This run uses the IHP SG13G2 PDK with a modified .lib file. The gates' delay, capacitance and power values were changed, so the results differ from those of the original IHP SG13G2. The other PDK files (.lef, .gds, wire RC) are unchanged.

**config.mk**
```make
export PLATFORM = ihp-sg13g2
export DESIGN_NAME = adc_cmd_dispatcher_flat
export DESIGN_NICKNAME = d
export VERILOG_FILES = /design/src/rtl/adc_cmd_dispatcher_if.sv /design/src/rtl/adc_cmd_dispatcher.sv /design/src/flat_wrapper.sv
export SDC_FILE = /design/constraint.sdc
export NUM_CORES = 1
export LEC_CHECK = 0
export BUFFER_PORTS_ARGS = -buffer_cell sg13g2_buf_4
export CAP_MARGIN = 20
export CORE_ASPECT_RATIO = 1.5
export CORE_MARGIN = 24
export CORE_UTILIZATION = 35
export CTS_BUF_LIST = sg13g2_buf_4 sg13g2_buf_8
export CTS_CLUSTER_DIAMETER = 80
export DETAILED_ROUTE_END_ITERATION = 7
export GPL_ROUTABILITY_DRIVEN = 0
export LIB_FILES = /design/modified/sg13g2_stdcell_typ_1p20V_25C.lib
export SLEW_MARGIN = 20
export SYNTH_ARGS = -nofsm -noshare
export SYNTH_HDL_FRONTEND = slang
export SYNTH_SLANG_ARGS = --single-unit
```
**constraint.sdc**
```tcl
create_clock -name Clock -period 2.8 [get_ports Clock]
set_clock_uncertainty 0.2 [all_clocks]
set_input_delay 0.28 -clock Clock [delete_from_list [all_inputs] [get_ports Clock]]
set_output_delay 0.28 -clock Clock [all_outputs]
set_load 0.005 [all_outputs]
```
**src/rtl/adc_cmd_dispatcher_if.sv**
```systemverilog
// UART byte-stream bundle between the serial front end and the command dispatcher.
// A byte moves on either channel in every cycle where its valid and ready are both high.
// Valid, once raised, holds its data stable until that transfer, and ready may depend on valid.
interface adc_cmd_dispatcher_if;
    logic [7:0] RxData;
    logic       RxValid;
    logic       RxReady;
    logic [7:0] TxData;
    logic       TxValid;
    logic       TxReady;

    modport slave (
        input  RxData, RxValid, TxReady,
        output RxReady, TxData, TxValid
    );

    modport master (
        output RxData, RxValid, TxReady,
        input  RxReady, TxData, TxValid
    );
endinterface

```
**src/rtl/adc_cmd_dispatcher.sv**
```systemverilog
// Turns UART command bytes into Cmd/NewCmd strobes for the ADC state machine and returns
// one reply byte per command. It also generates the auto-sleep and trigger wake-up pulses.
module adc_cmd_dispatcher #(
    parameter int RESP_TIMEOUT      = 1024,
    parameter int IDLE_SLEEP_CYCLES = 2**20,
    parameter int AUTO_SLEEP_EN     = 1
) (
    input  logic                    Clock,
    input  logic                    Reset,
    adc_cmd_dispatcher_if.slave     uart,
    output logic [7:0]              Cmd,
    output logic                    NewCmd,
    input  logic [3:0]              AdcState,
    input  logic                    TriggerArm,
    output logic                    Sleep,
    output logic                    WakeUp,
    output logic [2:0]              dbg_state
);
    localparam int TW = (RESP_TIMEOUT > 1) ? $clog2(RESP_TIMEOUT) : 1;
    localparam int IW = (IDLE_SLEEP_CYCLES > 1) ? $clog2(IDLE_SLEEP_CYCLES) : 1;
    localparam logic [TW-1:0] T_LAST = TW'(RESP_TIMEOUT - 1);
    localparam logic [IW-1:0] I_LAST = IW'(IDLE_SLEEP_CYCLES - 1);

    localparam logic [3:0] ST_SAMPLING = 4'd8;
    localparam logic [3:0] ST_LOW_PWR  = 4'd10;

    typedef enum logic [2:0] {
        S_IDLE     = 3'd0,
        S_DECODE   = 3'd1,
        S_ISSUE    = 3'd2,
        S_WAIT_CHG = 3'd3,
        S_REPLY    = 3'd4
    } state_t;

    state_t          state;
    state_t          state_next;
    logic [7:0]      cmd_byte;
    logic [3:0]      snap;
    logic [TW-1:0]   tcnt;
    logic [IW-1:0]   icnt;
    logic            trig_q;
    logic            rx_fire;
    logic            is_cmd;
    logic            reply_load;
    logic [7:0]      reply_byte;
    logic [7:0]      hex_char;
    logic            idle_cond;

    assign rx_fire = uart.RxValid && uart.RxReady;

    always_comb begin
        is_cmd = 1'b0;
        case (cmd_byte)
            8'h4F, 8'h6F, 8'h43, 8'h4E, 8'h53, 8'h57: is_cmd = 1'b1;
            default:                                  is_cmd = 1'b0;
        endcase
    end

    assign hex_char = (AdcState < 4'd10) ? (8'h30 + {4'h0, AdcState})
                                         : (8'h37 + {4'h0, AdcState});

    // State register
    always_ff @(posedge Clock) begin
        if (Reset) state <= S_IDLE;
        else       state <= state_next;
    end

    // Next-state logic; also picks the reply byte on every entry to REPLY
    always_comb begin
        state_next = state;
        reply_load = 1'b0;
        reply_byte = 8'h00;
        case (state)
            S_IDLE: begin
                if (rx_fire) state_next = S_DECODE;
            end
            S_DECODE: begin
                if (is_cmd) begin
                    state_next = S_ISSUE;
                end else begin
                    state_next = S_REPLY;
                    reply_load = 1'b1;
                    reply_byte = (cmd_byte == 8'h3F) ? hex_char : 8'h3F;
                end
            end
            S_ISSUE: state_next = S_WAIT_CHG;
            S_WAIT_CHG: begin
                // A state change wins over a timeout landing in the same cycle
                if (AdcState != snap) begin
                    state_next = S_REPLY;
                    reply_load = 1'b1;
                    reply_byte = cmd_byte;
                end else if (tcnt == T_LAST) begin
                    state_next = S_REPLY;
                    reply_load = 1'b1;
                    reply_byte = 8'h21;
                end
            end
            S_REPLY: begin
                if (uart.TxReady) state_next = S_IDLE;
            end
            default: state_next = S_IDLE;
        endcase
    end

    // Moore outputs
    always_comb begin
        uart.RxReady = (state == S_IDLE) && !Reset;
        uart.TxValid = (state == S_REPLY);
        NewCmd       = (state == S_ISSUE);
        dbg_state    = state;
    end

    always_ff @(posedge Clock) begin
        if (Reset) begin
            cmd_byte    <= 8'h00;
            Cmd         <= 8'h00;
            uart.TxData <= 8'h00;
            snap        <= 4'h0;
            tcnt        <= '0;
        end else begin
            if (rx_fire) cmd_byte <= uart.RxData;
            if (state == S_DECODE && is_cmd) Cmd <= cmd_byte;
            if (state == S_ISSUE) begin
                snap <= AdcState;
                tcnt <= '0;
            end else if (state == S_WAIT_CHG && tcnt != T_LAST) begin
                tcnt <= tcnt + 1'b1;
            end
            if (reply_load) uart.TxData <= reply_byte;
        end
    end

    // Sleep only ever comes from an IDLE cycle, so it can never coincide with ISSUE
    assign idle_cond = (AUTO_SLEEP_EN != 0) && (AdcState == ST_SAMPLING) &&
                       !TriggerArm && (state == S_IDLE);

    always_ff @(posedge Clock) begin
        if (Reset) begin
            icnt   <= '0;
            Sleep  <= 1'b0;
            trig_q <= 1'b0;
            WakeUp <= 1'b0;
        end else begin
            Sleep <= 1'b0;
            if (!idle_cond) begin
                icnt <= '0;
            end else if (icnt == I_LAST) begin
                icnt  <= '0;
                Sleep <= 1'b1;
            end else begin
                icnt <= icnt + 1'b1;
            end
            trig_q <= TriggerArm;
            WakeUp <= TriggerArm && !trig_q && (AdcState == ST_LOW_PWR);
        end
    end
endmodule

```
**src/flat_wrapper.sv**
```systemverilog
// flat-port wrapper written by rule: the top's interface ports become plain ports
module adc_cmd_dispatcher_flat 
#(
    parameter int RESP_TIMEOUT      = 1024,
    parameter int IDLE_SLEEP_CYCLES = 2**20,
    parameter int AUTO_SLEEP_EN     = 1
)
  (Clock, Reset, Cmd, NewCmd, AdcState, TriggerArm, Sleep, WakeUp, dbg_state, uart_RxData, uart_RxValid, uart_TxReady, uart_RxReady, uart_TxData, uart_TxValid);
  adc_cmd_dispatcher_if uart_i ();
  input  logic Clock;
  input  logic Reset;
  output logic [7:0] Cmd;
  output logic NewCmd;
  input  logic [3:0] AdcState;
  input  logic TriggerArm;
  output logic Sleep;
  output logic WakeUp;
  output logic [2:0] dbg_state;
  input wire logic [$bits(uart_i.RxData)-1:0] uart_RxData;
  input wire logic [$bits(uart_i.RxValid)-1:0] uart_RxValid;
  input wire logic [$bits(uart_i.TxReady)-1:0] uart_TxReady;
  output wire logic [$bits(uart_i.RxReady)-1:0] uart_RxReady;
  output wire logic [$bits(uart_i.TxData)-1:0] uart_TxData;
  output wire logic [$bits(uart_i.TxValid)-1:0] uart_TxValid;
  assign uart_i.RxData = uart_RxData;
  assign uart_i.RxValid = uart_RxValid;
  assign uart_i.TxReady = uart_TxReady;
  assign uart_RxReady = uart_i.RxReady;
  assign uart_TxData = uart_i.TxData;
  assign uart_TxValid = uart_i.TxValid;
  adc_cmd_dispatcher #(.RESP_TIMEOUT(RESP_TIMEOUT), .IDLE_SLEEP_CYCLES(IDLE_SLEEP_CYCLES), .AUTO_SLEEP_EN(AUTO_SLEEP_EN)) u_core (.Clock(Clock), .Reset(Reset), .uart(uart_i), .Cmd(Cmd), .NewCmd(NewCmd), .AdcState(AdcState), .TriggerArm(TriggerArm), .Sleep(Sleep), .WakeUp(WakeUp), .dbg_state(dbg_state));
endmodule
```
**ihp-sg13g2_excerpts/config.mk**
```make
# Some lines of ihp-sg13g2/config.mk
# The design's config.mk overrides what is set with ?=.
export DONT_USE_CELLS += \
sg13g2_lgcp_1 \
sg13g2_sighold \
sg13g2_slgcp_1 \
sg13g2_dfrbp_2
export IO_PLACER_V ?= Metal2
export IO_PLACER_H ?= Metal3
export CORE_MARGIN ?= 17.5
export PLACE_DENSITY ?= 0.65
export MIN_ROUTING_LAYER    ?= Metal2
export MAX_ROUTING_LAYER    ?= Metal5
```
**ihp-sg13g2_excerpts/tech.lef**
```lef
# Some lines of ihp-sg13g2/lef/sg13g2_tech.lef
LAYER Metal2
  TYPE ROUTING ;
  DIRECTION VERTICAL ;
  PITCH 0.48 ;
  WIDTH 0.20 ;
END Metal2
LAYER Metal3
  TYPE ROUTING ;
  DIRECTION HORIZONTAL ;
  PITCH 0.42 ;
  WIDTH 0.20 ;
END Metal3
LAYER Metal4
  TYPE ROUTING ;
  DIRECTION VERTICAL ;
  PITCH 0.48 ;
  WIDTH 0.20 ;
END Metal4
LAYER Metal5
  TYPE ROUTING ;
  DIRECTION HORIZONTAL ;
  PITCH 0.42 ;
  WIDTH 0.20 ;
END Metal5
# Some lines of ihp-sg13g2/lef/sg13g2_stdcell.lef
SITE CoreSite
  CLASS CORE ;
  SIZE 0.48 BY 3.78 ;
END CoreSite
```
**ihp-sg13g2_excerpts/setRC.tcl**
```tcl
# Some lines of ihp-sg13g2/setRC.tcl
# kohm/um and pF/um, for estimates until the routed wires are extracted.
set_layer_rc -layer Metal2 -resistance 2.53519E-03 -capacitance 1.69121E-04
set_layer_rc -layer Metal3 -resistance 1.54329E-03 -capacitance 1.82832E-04
set_layer_rc -layer Metal4 -resistance 6.31424E-04 -capacitance 1.66454E-04
set_layer_rc -layer Metal5 -resistance 6.84051E-04 -capacitance 8.57431E-05
set_wire_rc -signal -resistance 2.07259E-03 -capacitance 1.73072E-04
set_wire_rc -clock -resistance 2.48603E-03 -capacitance 1.44812E-04
```
**ihp-sg13g2_excerpts/modified/cells.lib**
```liberty
/* modified .lib: these are not the original PDK's values */
/* An excerpt, not the whole library; the values are the modified ones that the flow read. It holds,
   for a selection of cell families, the type with the most total area after synthesis (run 1). Some
   cells of the worst setup path after layout (run 1) are included. Delay tables are given for some
   arcs of that path, cut to the rows and columns near its slews and loads. Of an arc's conditions,
   only those that set its delay on the path are kept. Further tables are examples, with their first
   few index points only. Other cells, attributes and tables are omitted. */
/* /design/modified/sg13g2_stdcell_typ_1p20V_25C.lib (modified) */
library (sg13g2_stdcell_typ_1p20V_25C) {
  delay_model : table_lookup;
  capacitive_load_unit (1,pf);
  leakage_power_unit : "1pW";
  time_unit : "1ns";
  voltage_unit : "1V";
  input_threshold_pct_fall : 50;
  input_threshold_pct_rise : 50;
  nom_voltage : 1.2;
  output_threshold_pct_fall : 50;
  output_threshold_pct_rise : 50;
  slew_lower_threshold_pct_fall : 20;
  slew_lower_threshold_pct_rise : 20;
  slew_upper_threshold_pct_fall : 80;
  slew_upper_threshold_pct_rise : 80;
  power_lut_template (POWER_7x7ds1) {
    variable_1 : input_transition_time;
    variable_2 : total_output_net_capacitance;
  }
  lu_table_template (TIMING_DELAY_7x7ds1) {
    variable_1 : input_net_transition;
    variable_2 : total_output_net_capacitance;
  }
  power_lut_template (passive_POWER_7x1ds1) {
    variable_1 : input_transition_time;
  }
  cell (sg13g2_a21oi_1) {
    area : 9.072;
    cell_leakage_power : 81.2787;
    pin (Y) {
      direction : "output";
      function : "!((A1*A2)+B1)";
    }
    pin (A1) {
      direction : "input";
      capacitance : 0.00449074;
    }
    pin (A2) {
      direction : "input";
      capacitance : 0.00454374;
    }
    pin (B1) {
      direction : "input";
      capacitance : 0.00428865;
    }
  }
  cell (sg13g2_a221oi_1) {
    area : 14.5152;
    pin (Y) {
      direction : "output";
      function : "!((A1*A2)+(B1*B2)+C1)";
      timing () {
        related_pin : "A2";
        timing_sense : negative_unate;
        timing_type : combinational;
        when : "(A1 * !B1 * !B2 * !C1)";
        cell_fall (TIMING_DELAY_7x7ds1) {
          index_1 ("0.174, 0.3294, 0.6408, 1.263");
          index_2 ("0.001, 0.0234");
          values ( \
            "0.0941422, 0.189903", \
            "0.124115, 0.237085", \
            "0.166939, 0.312362", \
            "0.224268, 0.424736" \
          );
        }
      }
      timing () {
        related_pin : "C1";
        timing_sense : negative_unate;
        timing_type : combinational;
        when : "(!A1 * !A2 * B1 * !B2)";
        cell_rise (TIMING_DELAY_7x7ds1) {
          index_1 ("0.0966, 0.174, 0.3294");
          index_2 ("0.039, 0.0648");
          values ( \
            "0.314572, 0.473022", \
            "0.34141, 0.499366", \
            "0.397713, 0.557105" \
          );
        }
      }
    }
    pin (A1) {
      direction : "input";
      capacitance : 0.00442016;
    }
    pin (A2) {
      direction : "input";
      capacitance : 0.00447368;
    }
    pin (B1) {
      direction : "input";
      capacitance : 0.00435755;
    }
    pin (B2) {
      direction : "input";
      capacitance : 0.00450068;
    }
    pin (C1) {
      direction : "input";
      capacitance : 0.00425529;
    }
  }
  cell (sg13g2_and2_1) {
    area : 9.072;
    cell_leakage_power : 114.216;
    pin (X) {
      direction : "output";
      function : "(A*B)";
      timing () {
        related_pin : "A";
        timing_sense : positive_unate;
        timing_type : combinational;
        cell_rise (TIMING_DELAY_7x7ds1) {
          index_1 ("0.0186, 0.0966");
          index_2 ("0.001, 0.0234");
          values ( \
            "0.0563529, 0.11482", \
            "0.0837141, 0.143008" \
          );
        }
      }
    }
    pin (A) {
      direction : "input";
      capacitance : 0.00358501;
    }
    pin (B) {
      direction : "input";
      capacitance : 0.00357593;
    }
  }
  cell (sg13g2_buf_1) {
    area : 7.2576;
    cell_leakage_power : 66.1902;
    pin (X) {
      direction : "output";
      function : "A";
    }
    pin (A) {
      direction : "input";
      capacitance : 0.00230866;
    }
  }
  cell (sg13g2_buf_4) {
    area : 14.5152;
    pin (X) {
      direction : "output";
      function : "A";
      timing () {
        related_pin : "A";
        timing_sense : positive_unate;
        timing_type : combinational;
        cell_fall (TIMING_DELAY_7x7ds1) {
          index_1 ("0.0186, 0.0966, 0.174");
          index_2 ("0.001, 0.0936");
          values ( \
            "0.0343445, 0.0696553", \
            "0.0549148, 0.0907803", \
            "0.0684888, 0.105502" \
          );
        }
      }
    }
    pin (A) {
      direction : "input";
      capacitance : 0.00377619;
    }
  }
  cell (sg13g2_dfrbpq_1) {
    area : 48.9888;
    cell_leakage_power : 331.835;
    pin (Q) {
      direction : "output";
      function : "IQ";
      timing () {
        related_pin : "CLK";
        timing_sense : non_unate;
        timing_type : rising_edge;
        cell_rise (TIMING_DELAY_7x7ds1) {
          index_1 ("0.0186, 0.0966, 0.174");
          index_2 ("0.001, 0.0234");
          values ( \
            "0.118797, 0.168383", \
            "0.147351, 0.197374", \
            "0.16686, 0.21679" \
          );
        }
      }
    }
    pin (CLK) {
      direction : "input";
      capacitance : 0.00412682;
      internal_power () {
        rise_power (passive_POWER_7x1ds1) {
          index_1 ("0.0186, 0.0966");
          values ( \
            "0.0149132, 0.0143917" \
          );
        }
      }
    }
    pin (D) {
      direction : "input";
      capacitance : 0.00211523;
    }
    pin (RESET_B) {
      direction : "input";
      capacitance : 0.00757912;
    }
    ff (IQ,IQN) {
      clear : "RESET_B'";
      clocked_on : "CLK";
      next_state : "D";
    }
  }
  cell (sg13g2_inv_1) {
    area : 5.4432;
    cell_leakage_power : 29.6115;
    pin (Y) {
      direction : "output";
      function : "!(A)";
      timing () {
        related_pin : "A";
        timing_sense : negative_unate;
        timing_type : combinational;
        cell_rise (TIMING_DELAY_7x7ds1) {
          index_1 ("0.0186, 0.0966, 0.174");
          index_2 ("0.001, 0.0234");
          values ( \
            "0.0113106, 0.0466933", \
            "0.0219084, 0.0700585", \
            "0.0272026, 0.0885665" \
          );
        }
      }
    }
    pin (A) {
      direction : "input";
      capacitance : 0.0042725;
    }
  }
  cell (sg13g2_mux2_1) {
    area : 18.144;
    cell_leakage_power : 179.827;
    pin (X) {
      direction : "output";
      function : "(!S*A0)+(S*A1)";
      timing () {
        related_pin : "A0";
        timing_sense : positive_unate;
        timing_type : combinational;
        cell_rise (TIMING_DELAY_7x7ds1) {
          index_1 ("0.0186, 0.0966");
          index_2 ("0.001, 0.0234");
          values ( \
            "0.055989, 0.106037", \
            "0.081157, 0.13144" \
          );
        }
      }
    }
    pin (A0) {
      direction : "input";
      capacitance : 0.00325324;
    }
    pin (A1) {
      direction : "input";
      capacitance : 0.00337499;
    }
    pin (S) {
      direction : "input";
      capacitance : 0.00590886;
    }
  }
  cell (sg13g2_nand2_1) {
    area : 7.2576;
    cell_leakage_power : 49.5598;
    pin (Y) {
      direction : "output";
      function : "!(A*B)";
      timing () {
        related_pin : "A";
        timing_sense : negative_unate;
        timing_type : combinational;
        cell_rise (TIMING_DELAY_7x7ds1) {
          index_1 ("0.0186, 0.0966");
          index_2 ("0.001, 0.0234, 0.039");
          values ( \
            "0.0206734, 0.0790429, 0.118387", \
            "0.0397721, 0.117857, 0.158605" \
          );
        }
      }
    }
    pin (A) {
      direction : "input";
      capacitance : 0.00424232;
    }
    pin (B) {
      direction : "input";
      capacitance : 0.00437784;
    }
  }
  cell (sg13g2_nor2_1) {
    area : 7.2576;
    cell_leakage_power : 43.9495;
    pin (Y) {
      direction : "output";
      function : "!(A+B)";
      timing () {
        related_pin : "A";
        timing_sense : negative_unate;
        timing_type : combinational;
        cell_fall (TIMING_DELAY_7x7ds1) {
          index_1 ("0.174, 0.3294, 0.6408");
          index_2 ("0.0234, 0.039, 0.0648");
          values ( \
            "0.128502, 0.163661, 0.214701", \
            "0.171761, 0.216532, 0.278459", \
            "0.235372, 0.296273, 0.37746" \
          );
        }
      }
      timing () {
        related_pin : "B";
        timing_sense : negative_unate;
        timing_type : combinational;
        cell_rise (TIMING_DELAY_7x7ds1) {
          index_1 ("0.0186, 0.0966, 0.174");
          index_2 ("0.001, 0.0234");
          values ( \
            "0.0287094, 0.135986", \
            "0.0472378, 0.164582", \
            "0.0572461, 0.191524" \
          );
        }
      }
      internal_power () {
        related_pin : "B";
        rise_power (POWER_7x7ds1) {
          index_1 ("0.0186, 0.0966");
          index_2 ("0.001, 0.0234, 0.039");
          values ( \
            "0.00259791, 0.00308382, 0.00308673", \
            "0.00250089, 0.00278923, 0.00283054" \
          );
        }
      }
    }
    pin (A) {
      direction : "input";
      capacitance : 0.00392248;
    }
    pin (B) {
      direction : "input";
      capacitance : 0.00376559;
    }
  }
  cell (sg13g2_nor4_2) {
    area : 21.7728;
    pin (Y) {
      direction : "output";
      function : "!(A+B+C+D)";
      timing () {
        related_pin : "A";
        timing_sense : negative_unate;
        timing_type : combinational;
        cell_rise (TIMING_DELAY_7x7ds1) {
          index_1 ("0.0186, 0.0966");
          index_2 ("0.001, 0.0468");
          values ( \
            "0.0900752, 0.312752", \
            "0.110695, 0.333817" \
          );
        }
      }
    }
    pin (A) {
      direction : "input";
      capacitance : 0.00742896;
    }
    pin (B) {
      direction : "input";
      capacitance : 0.00737514;
    }
    pin (C) {
      direction : "input";
      capacitance : 0.00731696;
    }
    pin (D) {
      direction : "input";
      capacitance : 0.00713882;
    }
  }
  cell (sg13g2_o21ai_1) {
    area : 9.072;
    cell_leakage_power : 107.644;
    pin (Y) {
      direction : "output";
      function : "!((A1+A2)*B1)";
      timing () {
        related_pin : "A1";
        timing_sense : negative_unate;
        timing_type : combinational;
        cell_rise (TIMING_DELAY_7x7ds1) {
          index_1 ("0.0186, 0.0966");
          index_2 ("0.001, 0.0234");
          values ( \
            "0.0594889, 0.199028", \
            "0.08486, 0.227868" \
          );
        }
      }
    }
    pin (A1) {
      direction : "input";
      capacitance : 0.00458531;
    }
    pin (A2) {
      direction : "input";
      capacitance : 0.00454322;
    }
    pin (B1) {
      direction : "input";
      capacitance : 0.0043651;
    }
  }
  cell (sg13g2_or2_1) {
    area : 9.072;
    cell_leakage_power : 65.4901;
    pin (X) {
      direction : "output";
      function : "(A+B)";
      timing () {
        related_pin : "A";
        timing_sense : positive_unate;
        timing_type : combinational;
        cell_rise (TIMING_DELAY_7x7ds1) {
          index_1 ("0.0186, 0.0966, 0.174");
          index_2 ("0.001, 0.0234");
          values ( \
            "0.0310017, 0.0672876", \
            "0.0514417, 0.0880154", \
            "0.0646234, 0.101675" \
          );
        }
      }
    }
    pin (A) {
      direction : "input";
      capacitance : 0.00372781;
    }
    pin (B) {
      direction : "input";
      capacitance : 0.00346865;
    }
  }
  cell (sg13g2_tiehi) {
    area : 7.2576;
    cell_leakage_power : 31.9364;
    pin (L_HI) {
      direction : "output";
      function : "1";
    }
  }
  cell (sg13g2_xor2_1) {
    area : 14.5152;
    cell_leakage_power : 88.7122;
    pin (X) {
      direction : "output";
      function : "(A^B)";
      timing () {
        related_pin : "B";
        timing_sense : positive_unate;
        timing_type : combinational;
        when : "!A";
        cell_fall (TIMING_DELAY_7x7ds1) {
          index_1 ("0.0186, 0.0966, 0.174");
          index_2 ("0.001, 0.0234, 0.039");
          values ( \
            "0.0591041, 0.103569, 0.129259", \
            "0.0818899, 0.12741, 0.153319", \
            "0.0974061, 0.144071, 0.170291" \
          );
        }
      }
      internal_power () {
        related_pin : "B";
        rise_power (POWER_7x7ds1) {
          index_1 ("0.0186, 0.0966, 0.174");
          index_2 ("0.001, 0.0234, 0.039");
          values ( \
            "0.00734733, 0.00691441, 0.00669059", \
            "0.00662679, 0.00656939, 0.00642478", \
            "0.00646586, 0.00648776, 0.00638163" \
          );
        }
      }
    }
    pin (A) {
      direction : "input";
      capacitance : 0.00775611;
    }
    pin (B) {
      direction : "input";
      capacitance : 0.00693307;
    }
  }
}
```
# results with the modified .lib
Yosys cells after proc, flatten, opt, wreduce, memory -nomap -nowiden
Cells that the tools add are included.

Flip-flop bits (word level): 64. Word-level logic and storage cells: 71. Bits of input ports: 17.

Multiplexer cells: 18. Reductions and logical operators: 17. Equality and inequality tests: 20. Bitwise logic cells: 1. Add/sub/neg operators: 4. $lt $le $gt $ge: 1.

Operators by type and width (count): == test 8 x 7 -> 1 bit (second input constant) (6); 2-to-1 mux 8 bit (4); adder 20 x 1 -> 20 bit (second input constant) (1); == test 20 bit (second input constant) (1); case mux 8 bit (2 select lines) (1); 2-to-1 mux 3 bit (5); case mux 3 bit (5 select lines) (1); adder 6 x 4 -> 7 bit (first input constant) (2); adder 10 x 1 -> 10 bit (second input constant) (1); == test 10 bit (second input constant) (1); inequality test 10 bit (second input constant) (1); == test 4 bit (second input constant) (2); == test 8 x 6 -> 1 bit (second input constant) (1); logical AND 1 bit (8); == test 3 x 2 -> 1 bit (second input constant) (2); 2-to-1 mux 6 bit (1); OR reduction 6 bit (1); 2-to-1 mux 1 bit (5); < comparator 4 bit (second input constant) (1); inequality test 4 bit (1); OR reduction 2 bit (2); == test 3 x 1 -> 1 bit (second input constant) (1); == test 3 bit (second input constant) (1); logical NOT 1 bit (3); other kinds (8) (8).

Depth between registers and ports, before layout
Gate-level depths: netlist (run 1).

Word-level depth: 5. Gate-level depth with buffers: 8. Gate-level depth less buffers: 6.

Worst setup path after synthesis (run 1)
No wires, ideal clock.

Kind: input-to-reg. Start point: input port AdcState[2]. End point: register u_core.uart.TxData[3] (netlist name). Setup time: 0.094 ns. Cell stages on the path: 8. Data arrival time: 1.126 ns. Slack: 1.380 ns. Required time: 2.506 ns. Cells stage by stage: buf_1 -> xor2_1 -> nor4_2 -> nor2_1 -> a221oi_1 -> buf_1 -> nand2_1 -> a21oi_1.

Cells in the longest elaborated chain, start to end: 5. Elaborated cells on any way between the ends: 11.

Ends and longest elaborated chain: start, declared (RTL line flat_wrapper.sv:14) `input logic [3:0] AdcState;`; adder 6 x 4 -> 7 bit, or another cell as far along (RTL line adc_cmd_dispatcher.sv:60) `: (8'h37 + {4'h0, AdcState});`; 2-to-1 mux 8 bit (RTL line adc_cmd_dispatcher.sv:59) `assign hex_char = (AdcState < 4'd10) ? (8'h30 + {4'h0, AdcState})`; 2-to-1 mux 8 bit (RTL line adc_cmd_dispatcher.sv:83) `reply_byte = (cmd_byte == 8'h3F) ? hex_char : 8'h3F;`; 2-to-1 mux 8 bit (RTL line adc_cmd_dispatcher.sv:78) `if (is_cmd) begin`; case mux 8 bit (2 select lines) (RTL line adc_cmd_dispatcher.sv:73) `case (state)`.

Parallel ways exist; a longest one is shown, timed or not. A chain may end at the register's enable or synchronous reset.

Worst setup path after layout (run 1)
Start point: input port AdcState[2]. End point: register u_core.uart.TxData[5] (netlist name).

Cells in the longest elaborated chain, start to end: 5. Elaborated cells on any way between the ends: 11.

Ends and longest elaborated chain (RTL line): adder 6 x 4 -> 7 bit, or another cell as far along (adc_cmd_dispatcher.sv:60); 2-to-1 mux 8 bit (adc_cmd_dispatcher.sv:59); 2-to-1 mux 8 bit (adc_cmd_dispatcher.sv:83); 2-to-1 mux 8 bit (adc_cmd_dispatcher.sv:78); case mux 8 bit (2 select lines) (adc_cmd_dispatcher.sv:73).

Parallel ways exist; a longest one is shown, timed or not.

Use of the excerpt's cells after synthesis (run 1)
Instances and area: dfrbpq_1 (count 64, area of all instances 3135.3 um^2); nor2_1 (count 47, area of all instances 341.1 um^2); xor2_1 (count 22, area of all instances 319.3 um^2); nand2_1 (count 36, area of all instances 261.3 um^2); a21oi_1 (count 21, area of all instances 190.5 um^2); mux2_1 (count 8, area of all instances 145.2 um^2); and2_1 (count 10, area of all instances 90.7 um^2); inv_1 (count 10, area of all instances 54.4 um^2); buf_1 (count 7, area of all instances 50.8 um^2); a221oi_1 (count 3, area of all instances 43.5 um^2); o21ai_1 (count 4, area of all instances 36.3 um^2); nor4_2 (count 1, area of all instances 21.8 um^2); or2_1 (count 2, area of all instances 18.1 um^2); buf_4 (count 1, area of all instances 14.5 um^2); tiehi (count 1, area of all instances 7.3 um^2); other types (17) (count 84, area of all instances 899.7 um^2); total (count 321, area of all instances 5629.8 um^2).

Cell delays on the worst setup path of the routed design (run 1)
Extracted parasitics: loads include the wires, and delays are computed at the effective capacitance, not at the whole load.

Kind: input-to-reg. Input arrival: 0.2800 ns.

Arcs: buf_4 (arc A to X, edge in and out fall to fall, wire delay to the input 0.0001 ns, input transition 0.0002 ns, load 0.0392 pF, cell delay 0.0435 ns); xor2_1 (arc B to X, edge in and out fall to fall, wire delay to the input 0.0008 ns, input transition 0.0236 ns, load 0.0092 pF, cell delay 0.0769 ns); nor4_2 (arc A to Y, edge in and out fall to rise, wire delay to the input 0.0001 ns, input transition 0.0530 ns, load 0.0371 pF, cell delay 0.2744 ns); nor2_1 (arc A to Y, edge in and out rise to fall, wire delay to the input 0.0008 ns, input transition 0.2889 ns, load 0.0408 pF, cell delay 0.2064 ns); a221oi_1 (arc C1 to Y, edge in and out fall to rise, wire delay to the input 0.0005 ns, input transition 0.1486 ns, load 0.0501 pF, cell delay 0.3997 ns); a221oi_1 (arc A2 to Y, edge in and out rise to fall, wire delay to the input 0.0004 ns, input transition 0.5608 ns, load 0.0053 pF, cell delay 0.1822 ns); nor2_1 (arc B to Y, edge in and out fall to rise, wire delay to the input 0.0001 ns, input transition 0.1251 ns, load 0.0034 pF, cell delay 0.0640 ns).

Data arrival time: 1.5298 ns. Required time: 2.6192 ns. Slack: 1.0894 ns.

# results with the modified .lib
==> qor.csv, run 1 <==
metric,value,unit
hold_viol,0,
netlist_area,5630,um2
port_buffers,40,
yosysMostFrequentCell,dfrbpq_1,
synthTopCellsByArea,"dfrbpq_1 (56%), nor2_1 (6.1%), xor2_1 (5.7%)",
period_minus_slack,1.71,ns
drv_slew,0,
p_leak,316,nW
synthDistinctLibCells,32,
crit_required,2.62,ns
drive_gt1_share,14.3,%
slowest_stage,a221oi_1,
synth_common_cells,"dfrbpq_1 (64), nor2_1 (47), nand2_1 (36)",
die-area,30800,um2
antenna_found_initial,0,
synth-seq-cells,64,
r2r_start,u_core.snap[2]$_SDFFE_PP0P_,
cts_setup_buffers,0,
clock_latency,0.12,ns
max-clock-path-buffers,2,
core,15600,um2
fin_nets,460,
drt-metal2-wl,5.56,mm
final.setup.worst_slack,1.09,ns
rsz0062_at_grt,no,
area_growth_syn_to_layout,25.4,%
ant_nets,0,
cts_sinks,64,
irDropWorstVdd,3.40,mV
critical_path.cell_chain,buf_4 -> xor2_1 -> nor4_2 -> nor2_1 -> a221oi_1 -> a221oi_1 -> nor2_1,
comb_power_share,9.0,%
violations,max-fanout violations,
hold_path_class,flip-flop to flip-flop,
grt_pass1_wl,15.3,mm
p_sw_share,15.3,%
drv_cap,0,
fp-row-count,40,
cts_made_buffers,17,
regToRegEndpoint,u_core.uart.TxData[5]$_SDFFE_PP0P_,
min_from,u_core.Cmd[7]$_SDFFE_PP0P_,
syn_avg_cell_area,17.5,um2
io_pins,41,
min_period_over_period,61.1,%
start_util,36.1,%
grt_pass1_vias,2435,
routed-wl-metal3,3.93,mm
overflow,0,
endpoint_kind,flip-flop,
hold-path-endpoint,u_core.Cmd[7]$_SDFFE_PP0P_,
hold_depth,2,
dr_total_vias,2315,
p_int,2.51,mW
root_buffer,buf_8,
routedWlPerCell,21.9,um
worstMarginPinSlew,0.561,ns
nFillCells,964,
p_clk_share,29.8,%
drt_pass1_iterations,4,
ff2ff_setup_slack,1.15,ns
cts_tree,built,
drc,0,
clk_pin_slew,0.02,ns
diodes,0,
dr_wl_metal4,153,um
post_cts_resized,0,
synth_top_area_cell,dfrbpq_1,
crit_fanout,8,
drtIter0Drc,102,
nWellTaps,0,
crit_buf_inv,1,
dpl.hpwl,7.76,mm
avgViaCountPerCell,5.25,
pwr_density_cell,419,nW/um2
critical_path.top_delay_family,compound AO/OA/AOI/OAI gates,
switching_power,0.452,mW
ys_warn_count,1,
setup_viol,0,
reg2reg_depth,6,
place_ws,0.990,ns
startpoint_type,input port,
p_seq_share,61.2,%
setup.worst_path.class,input port to flip-flop,
dieWidth,152,um
gr-usage-all-layers,4.53,%
slew_headroom,77.6,%
slowest_delay,0.40,ns
grt_max_degree,17,
ys_seq_area_share,55.7,%
cp.arrival,1.53,ns
htree_levels,4,
drt_wl_total,9.65,mm
dieHeight,203,um
hold_buffers,0,
p_total,2.96,mW
synth_ff_type,dfrbpq_1,
clock.fmax,0.585,GHz
path_depth,7,
setup_tns,0,ns
synth_top_area_share,55.7,%
synth_cells,321,
drv_fanout,1,
status,"complete, but fails checks",
worst register-to-register path, stage by stage (launching register included):
cell      delay [ns]
dfrbpq_1        0.14
xor2_1          0.09
nor4_2          0.27
nor2_1          0.21
a221oi_1        0.40
a221oi_1        0.18
nor2_1          0.06
cell type report:
type                       instances  area, um2  area share (%)
tie                               64        464            6.58
timing repair buffer              50        653            9.25
sequential                        64       3140            44.4
inverter                          10       54.4           0.771
multi-input combinational        236       2350            33.3
clock buffer                      17        401            5.68
layer usage:
metal | vias to the layer above | share of wire (%) | track usage (%)
Metal1 | 1307 | - | -
Metal2 | 981 | 58 | 11.8
Metal3 | 27 | 41 | 6.85
Metal4 | 0 | 1.6 | 0
Metal5 | - | 0 | 0
power groups by stage:
| stage | registers [mW] | clock network (mW) | logic, mW |
|---|---|---|---|
| final | 1.81 | 0.882 | 0.265 |
| after global routing | 1.82 | 0.937 | 0.289 |
| after CTS | 1.81 | 0.901 | 0.268 |
| after detailed placement | 1.82 | 0 | 0.267 |
| after global placement | 1.82 | 0 | 0.263 |
| after floorplan | 1.81 | 0 | 0.163 |
sequential cells by signal, summed over array words and instances (netlist names):
name and cells:
u_core.uart.TxData 8, u_core.cmd_byte 8, u_core.snap 4, u_core.tcnt 10, u_core.Sleep 1, u_core.trig_q 1, u_core.icnt 20, u_core.dbg_state 3
u_core.Cmd 8, u_core.WakeUp 1
cells by family after synthesis:
family	after synthesis	share of synthesized area [%]
other cells	1	0.129
buf+inv	20	2.45
flops	64	55.7
compound gates	36	6.38
simple gates	160	24.5
xor+xnor	32	8.25
mux	8	2.58
per-stage QoR:
| step | instances | cell area (um2) | utilization, % | hold slack (ns) |
|---|---|---|---|---|
| finish | 441 | 7060 | 45.2 | 0.0229 |
| global route | 441 | 7060 | 45.2 | 0.0408 |
| CTS | 441 | 7060 | 45.2 | 0.0251 |
| detailed placement | 424 | 6660 | 42.7 | 0.0217 |
| global placement | 424 | 6660 | 42.7 | 0.0135 |
| floorplan | 384 | 6090 | - | 0.0110 |
cells in the final DEF, fill, tap and decap left out, types with 3 or more instances in the layout:
master	n
dfrbpq_1	64
tiehi	64
nor2_1	47
buf_4	40
nand2_1	36
xor2_1	22
a21oi_1	21
nand3_1	17
buf_8	17
nor2b_1	15
inv_1	10
and2_1	10
xnor2_1	10
buf_1	10
nor3_1	8
mux2_1	8
a22oi_1	7
nand4_1	7
nand2b_1	4
o21ai_1	4
a221oi_1	3
and4_1	3
worst max-delay path by stage:
| stage | to | start |
|---|---|---|
| after floorplan | u_core.uart.TxData[3]$_SDFFE_PP0P_ | AdcState[2] |
| after global placement | u_core.uart.TxData[5]$_SDFFE_PP0P_ | AdcState[2] |
| after detailed placement | u_core.uart.TxData[5]$_SDFFE_PP0P_ | AdcState[2] |
| after CTS | u_core.uart.TxData[5]$_SDFFE_PP0P_ | AdcState[2] |
| after global routing | u_core.uart.TxData[5]$_SDFFE_PP0P_ | AdcState[2] |
| final | u_core.uart.TxData[5]$_SDFFE_PP0P_ | AdcState[2] |
Power figures use the tool's default switching activity.
==> run 2, diff against run 1 <==
- clock period: 2.8 -> 1.4 ns (I/O delays scaled with it)
# results with the modified .lib
==> run 2 against run 1 <==
The run still ends with max-fanout violations unresolved; global-route usage grew 0.20 points; routed wire length up 2.0%; clock power increased by 100%; register-to-register slack worse by 1.0 ns; combinational power up 120%; first-iteration DRC count rose by 5.9%; sequential share of layout area fell by 2.1 points; via count rose by 7.6%; non-clock buffer count rose by 30; hold slack improved by 0.00066 ns; critical path type unchanged; highest routed layer unchanged.
==> qor.csv, run 2 (synthesis gave the netlist of run 1 again) <==
metric,value,unit
clk_pin_slew,0.01,ns
p_seq_share,60.4,%
drv_fanout,1,
clock.fmax,0.766,GHz
slew_headroom,90.2,%
cts_tree,built,
setup.worst_path.class,input port to flip-flop,
dpl.hpwl,7.90,mm
max-clock-path-buffers,2,
r2r_start,u_core.dbg_state[0]$_SDFFE_PP0P_,
cts_made_buffers,17,
crit_fanout,7,
min_period_over_period,93.2,%
avgViaCountPerCell,5.29,
diodes,0,
top_register,u_core.icnt,
largest_reg_flops,20,
switching_power,0.915,mW
grt_pass1_vias,2628,
clock_latency,0.12,ns
regToRegEndpoint,u_core.tcnt[3]$_SDFFE_PP0P_,
overflow,0,
rsz0062_at_grt,no,
p_sw_share,15.3,%
antenna_found_initial,0,
crit_required,1.22,ns
layout_common_cells,"dfrbpq_1 (64), tiehi (64), nor2_1 (47)",
worstMarginPinSlew,0.245,ns
hold_depth,2,
area_growth_syn_to_layout,31.6,%
setup_tns,0,ns
hold_viol,0,
grt_max_degree,17,
hold-path-endpoint,u_core.Cmd[6]$_SDFFE_PP0P_,
drv_slew,0,
die-area,30800,um2
fin_util,47.5,%
nWellTaps,0,
whs,0.0235,ns
drt_wl_total,9.84,mm
hold_path_class,flip-flop to flip-flop,
comb_power_share,10.0,%
drt_pass1_iterations,4,
ff2ff_setup_slack,0.13,ns
irDropWorstVdd,9.12,mV
fin_cells,471,
min_from,u_core.Cmd[6]$_SDFFE_PP0P_,
htree_levels,4,
place_inst,440,
p_leak,308,nW
drc,0,
nFillCells,943,
p_int,5.06,mW
endpoint_kind,flip-flop,
core,15600,um2
drive_gt1_share,13.6,%
dr_total_vias,2492,
pwr_density_cell,807,nW/um2
dieHeight,203,um
routedWlPerCell,20.9,um
grt_pass1_wl,16.2,mm
ant_nets,0,
dieWidth,152,um
gr-usage-all-layers,4.73,%
cts_setup_buffers,0,
drtIter0Drc,108,
cts_sinks,64,
io_pins,41,
cp.arrival,1.12,ns
final_area,7410,um2
fp-row-count,40,
port_buffers,40,
dpl-instance-area,6780,um2
reg_top3,"u_core.icnt: 20 flops, u_core.tcnt: 10 flops",
status,"complete, but fails checks",
start_util,36.1,%
startpoint_type,input port,
violations,max-fanout violations,
fin_nets,490,
root_buffer,buf_8,
p_clk_share,29.6,%
drv_cap,0,
period_minus_slack,1.30,ns
reg2reg_depth,6,
setup_viol,0,
==> run 2: cell count changes in the layout (fill, tap and decap cells not counted), sizes merged <==
cell         delta
buf            +16
dlygate4sd3    +14
==> run 2: worst max path at each step <==
stage                                     start                            endpoint  slack, ns  depth (start not counted)
6_report                            AdcState[2]  u_core.uart.TxData[3]$_SDFFE_PP0P_        0.1                          9
5_1_grt        u_core.dbg_state[0]$_SDFFE_PP0P_         u_core.tcnt[6]$_SDFFE_PP0P_       0.03                          6
3_3_place_gp   u_core.dbg_state[0]$_SDFFE_PP0P_         u_core.tcnt[3]$_SDFFE_PP0P_       0.14                          6
4_1_cts                             AdcState[2]  u_core.uart.TxData[2]$_SDFFE_PP0P_       0.11                          9
3_5_place_dp   u_core.dbg_state[0]$_SDFFE_PP0P_         u_core.tcnt[2]$_SDFFE_PP0P_       0.13                          6
2_1_floorplan         u_core.icnt[0]$_SDFF_PP0_          u_core.icnt[19]$_SDFF_PP0_       0.01                          6
==> run 2: metrics by stage <==
stage / setup slack [ns] / power [mW]
3_3_place_gp: 0.140 / 4.19
6_report: 0.0952 / 5.98
3_5_place_dp: 0.130 / 4.20
5_1_grt: 0.0336 / 6.17
4_1_cts: 0.114 / 6.02
2_1_floorplan: 0.0108 / 3.94
==> run 2: per-layer routing <==
metal | wire [um] | track usage [%] | vias to the layer above
Metal5 | 0 | 0 | -
Metal4 | 151 | 0.0146 | 0
Metal3 | 4030 | 6.99 | 48
Metal2 | 5660 | 12.6 | 1076
Metal1 | - | - | 1368
==> run 2: worst max-delay path: stages <==
cell,delay (ns)
dlygate4sd3_1,0.20
buf_4,0.05
xor2_1,0.08
nor4_2,0.18
nor2_1,0.09
a221oi_1,0.17
buf_4,0.10
nand2_1,0.05
a21oi_1,0.06
==> run 2: what timing repair did <==
item                                    4_1_cts  5_1_grt
hold endpoints to repair                     15        0
resized for setup                             0        0
hold buffers                                 14        0
endpoints found under the setup margin        0        0
==> run 2: final cells by class <==
cell class | instances | area, um2 | area share (%)
Inverter | 10 | 54.4 | 0.735
Tie cell | 64 | 464 | 6.27
Clock buffer | 17 | 401 | 5.41
Sequential cell | 64 | 3140 | 42.3
Timing Repair Buffer | 80 | 1010 | 13.6
Multi-Input combinational cell | 236 | 2350 | 31.7
==> run 2: power groups by stage <==
stage	sequential [mW]	combinational [mW]	clock [mW]
6_report	3.61	0.595	1.77
5_1_grt	3.63	0.656	1.88
4_1_cts	3.62	0.601	1.81
3_5_place_dp	3.63	0.567	0
3_3_place_gp	3.63	0.564	0
2_1_floorplan	3.62	0.327	0
==> run 3, diff against run 2 <==
==> constraint.sdc (replaced) <==
create_clock -name Clock -period 1.55 [get_ports Clock]
set_clock_uncertainty 0.2 [all_clocks]
set_input_delay 0.155 -clock Clock [delete_from_list [all_inputs] [get_ports Clock]]
set_output_delay 0.155 -clock Clock [all_outputs]
set_load 0.1 [all_outputs]
# results with the modified .lib
==> run 3 against run 2 <==
The run still ends with max-fanout violations unresolved; die area unchanged; total power increased by 2.1%; flip-flop and latch count unchanged; sequential share of layout area decreased by 0.92 points; non-clock buffer count decreased by 10; global-route usage decreased by 0.11 points.
==> qor.csv, run 3 (synthesis gave the netlist of run 1 again) <==
metric,value,unit
layout_common_cells,"tiehi (64), dfrbpq_1 (61), buf_4 (53)",
slew_headroom,88.0,%
die-area,30800,um2
hold_path_class,flip-flop to flip-flop,
drt-metal2-wl,5.86,mm
core,15600,um2
avgViaCountPerCell,5.09,
final.setup.worst_slack,0.188,ns
cts_tree,built,
start_util,36.1,%
cts_made_buffers,17,
violations,max-fanout violations,
final_area,7590,um2
routedWlPerCell,20.7,um
gr-usage-all-layers,4.62,%
period_minus_slack,1.36,ns
place_inst,430,
rsz0062_at_grt,no,
status,"complete, but fails checks",
cts_sinks,64,
max-clock-path-buffers,2,
top_register,u_core.icnt,
layout_commonest_cell,tiehi,
startpoint_type,flip-flop,
area_growth_syn_to_layout,34.8,%
drv_slew,0,
clock_latency,0.11,ns
p_sw_share,18.5,%
root_buffer,buf_8,
dpl-instance-area,6770,um2
pwr_density_cell,804,nW/um2
post_cts_resized,0,
fin_cells,474,
clock.fmax,0.734,GHz
min_period_over_period,87.9,%
worstMarginPinSlew,0.300,ns
io_pins,41,
drt_wl_total,9.80,mm
largest_reg_flops,20,
diodes,0,
drtIter0Drc,122,
nFillCells,919,
antenna_found_initial,0,
p_leak,304,nW
ant_nets,0,
routed-wl-metal3,3.80,mm
grt_pass1_vias,2522,
dr_wl_metal4,147,um
clk_pin_slew,0.02,ns
hold_viol,0,
crit_fanout,7,
grt_max_degree,17,
endpoint_kind,flip-flop,
dpl.hpwl,7.75,mm
p_clk_share,33.7,%
reg_top3,"u_core.icnt: 20 flops, u_core.tcnt: 10 flops",
dieWidth,152,um
p_seq_share,53.7,%
dr_total_vias,2411,
grt_pass1_wl,16.0,mm
whs,0.0204,ns
crit_required,1.37,ns
drive_gt1_share,19.2,%
p_total,6.10,mW
port_buffers,40,
nWellTaps,0,
switching_power,1.13,mW
p_int,4.97,mW
multi_input_area,2400,um2
dieHeight,203,um
overflow,0,
setup_viol,0,
drc,0,
irDropWorstVdd,7.61,mV
cp.arrival,1.19,ns
comb_power_share,12.5,%
drv_cap,0,
fin_nets,480,
drt_pass1_iterations,4,
drv_fanout,1,
fp-row-count,40,
setup.worst_path.class,flip-flop to flip-flop,
place_ws,0.174,ns
htree_levels,4,
seq_area,3140,um2
## run 3: cell count changes in the layout (fill, tap and decap cells not counted), sizes merged
cell and change:
buf +3
## run 3: metrics by stage
step,utilization (%),setup TNS (ns)
3_3_place_gp,43.4,0
5_1_grt,48.6,0
4_1_cts,48.6,0
3_5_place_dp,43.4,0
2_1_floorplan,-,-7.44
6_report,48.6,0
## run 3: path summary, 6_finish.rpt
kind,start,to,slack [ns],cells past startpoint
setup / recovery,u_core.tcnt[0]$_SDFFE_PP0P_,u_core.dbg_state[1]$_SDFFE_PP0P_,0.19,6
hold / removal,u_core.Cmd[6]$_SDFFE_PP0P_,u_core.Cmd[6]$_SDFFE_PP0P_,0.02,2
setup reg to reg,u_core.tcnt[0]$_SDFFE_PP0P_,u_core.dbg_state[1]$_SDFFE_PP0P_,0.19,6
hold reg to reg,u_core.Cmd[6]$_SDFFE_PP0P_,u_core.Cmd[6]$_SDFFE_PP0P_,0.02,2
## run 3: repair_timing
item / CTS / global route
endpoints found under the hold margin: 16 / 0
endpoints found under the setup margin: 0 / 0
hold buffers: 14 / 0
setup buffers: 0 / 0
## run 3: worst max-delay path, cell delays in order, from the launching register on
cell	delay (ns)
dfrbpq_1	0.18
nand4_1	0.18
nor3_1	0.27
nor2_1	0.20
nand2_1	0.09
nand3_1	0.08
nor2b_1	0.07
## run 3: power groups by stage
stage / Combinational (mW) / Clock (mW) / Sequential, mW
after global placement: 0.737 / 0 / 3.29
after floorplan: 0.358 / 0 / 3.46
after detailed placement: 0.741 / 0 / 3.29
after CTS: 0.772 / 2.08 / 3.28
final: 0.765 / 2.06 / 3.28
after global routing: 0.816 / 2.15 / 3.29
## run 3: cell type report
type / instances / share of cell area, %
Clock buffer: 30 / 7.77
Tie cell: 64 / 6.12
Timing Repair Buffer: 70 / 12.4
Inverter: 10 / 0.717
Sequential cell: 64 / 41.4
Multi-Input combinational cell: 236 / 31.6
## run 3: per-layer routing
metal / part of all wire (%) / up-vias / GRT usage (%)
Metal1: - / 1370 / -
Metal3: 39 / 35 / 6.40
Metal2: 60 / 1006 / 12.8
Metal4: 1.5 / 0 / 0
Metal5: 0 / - / 0
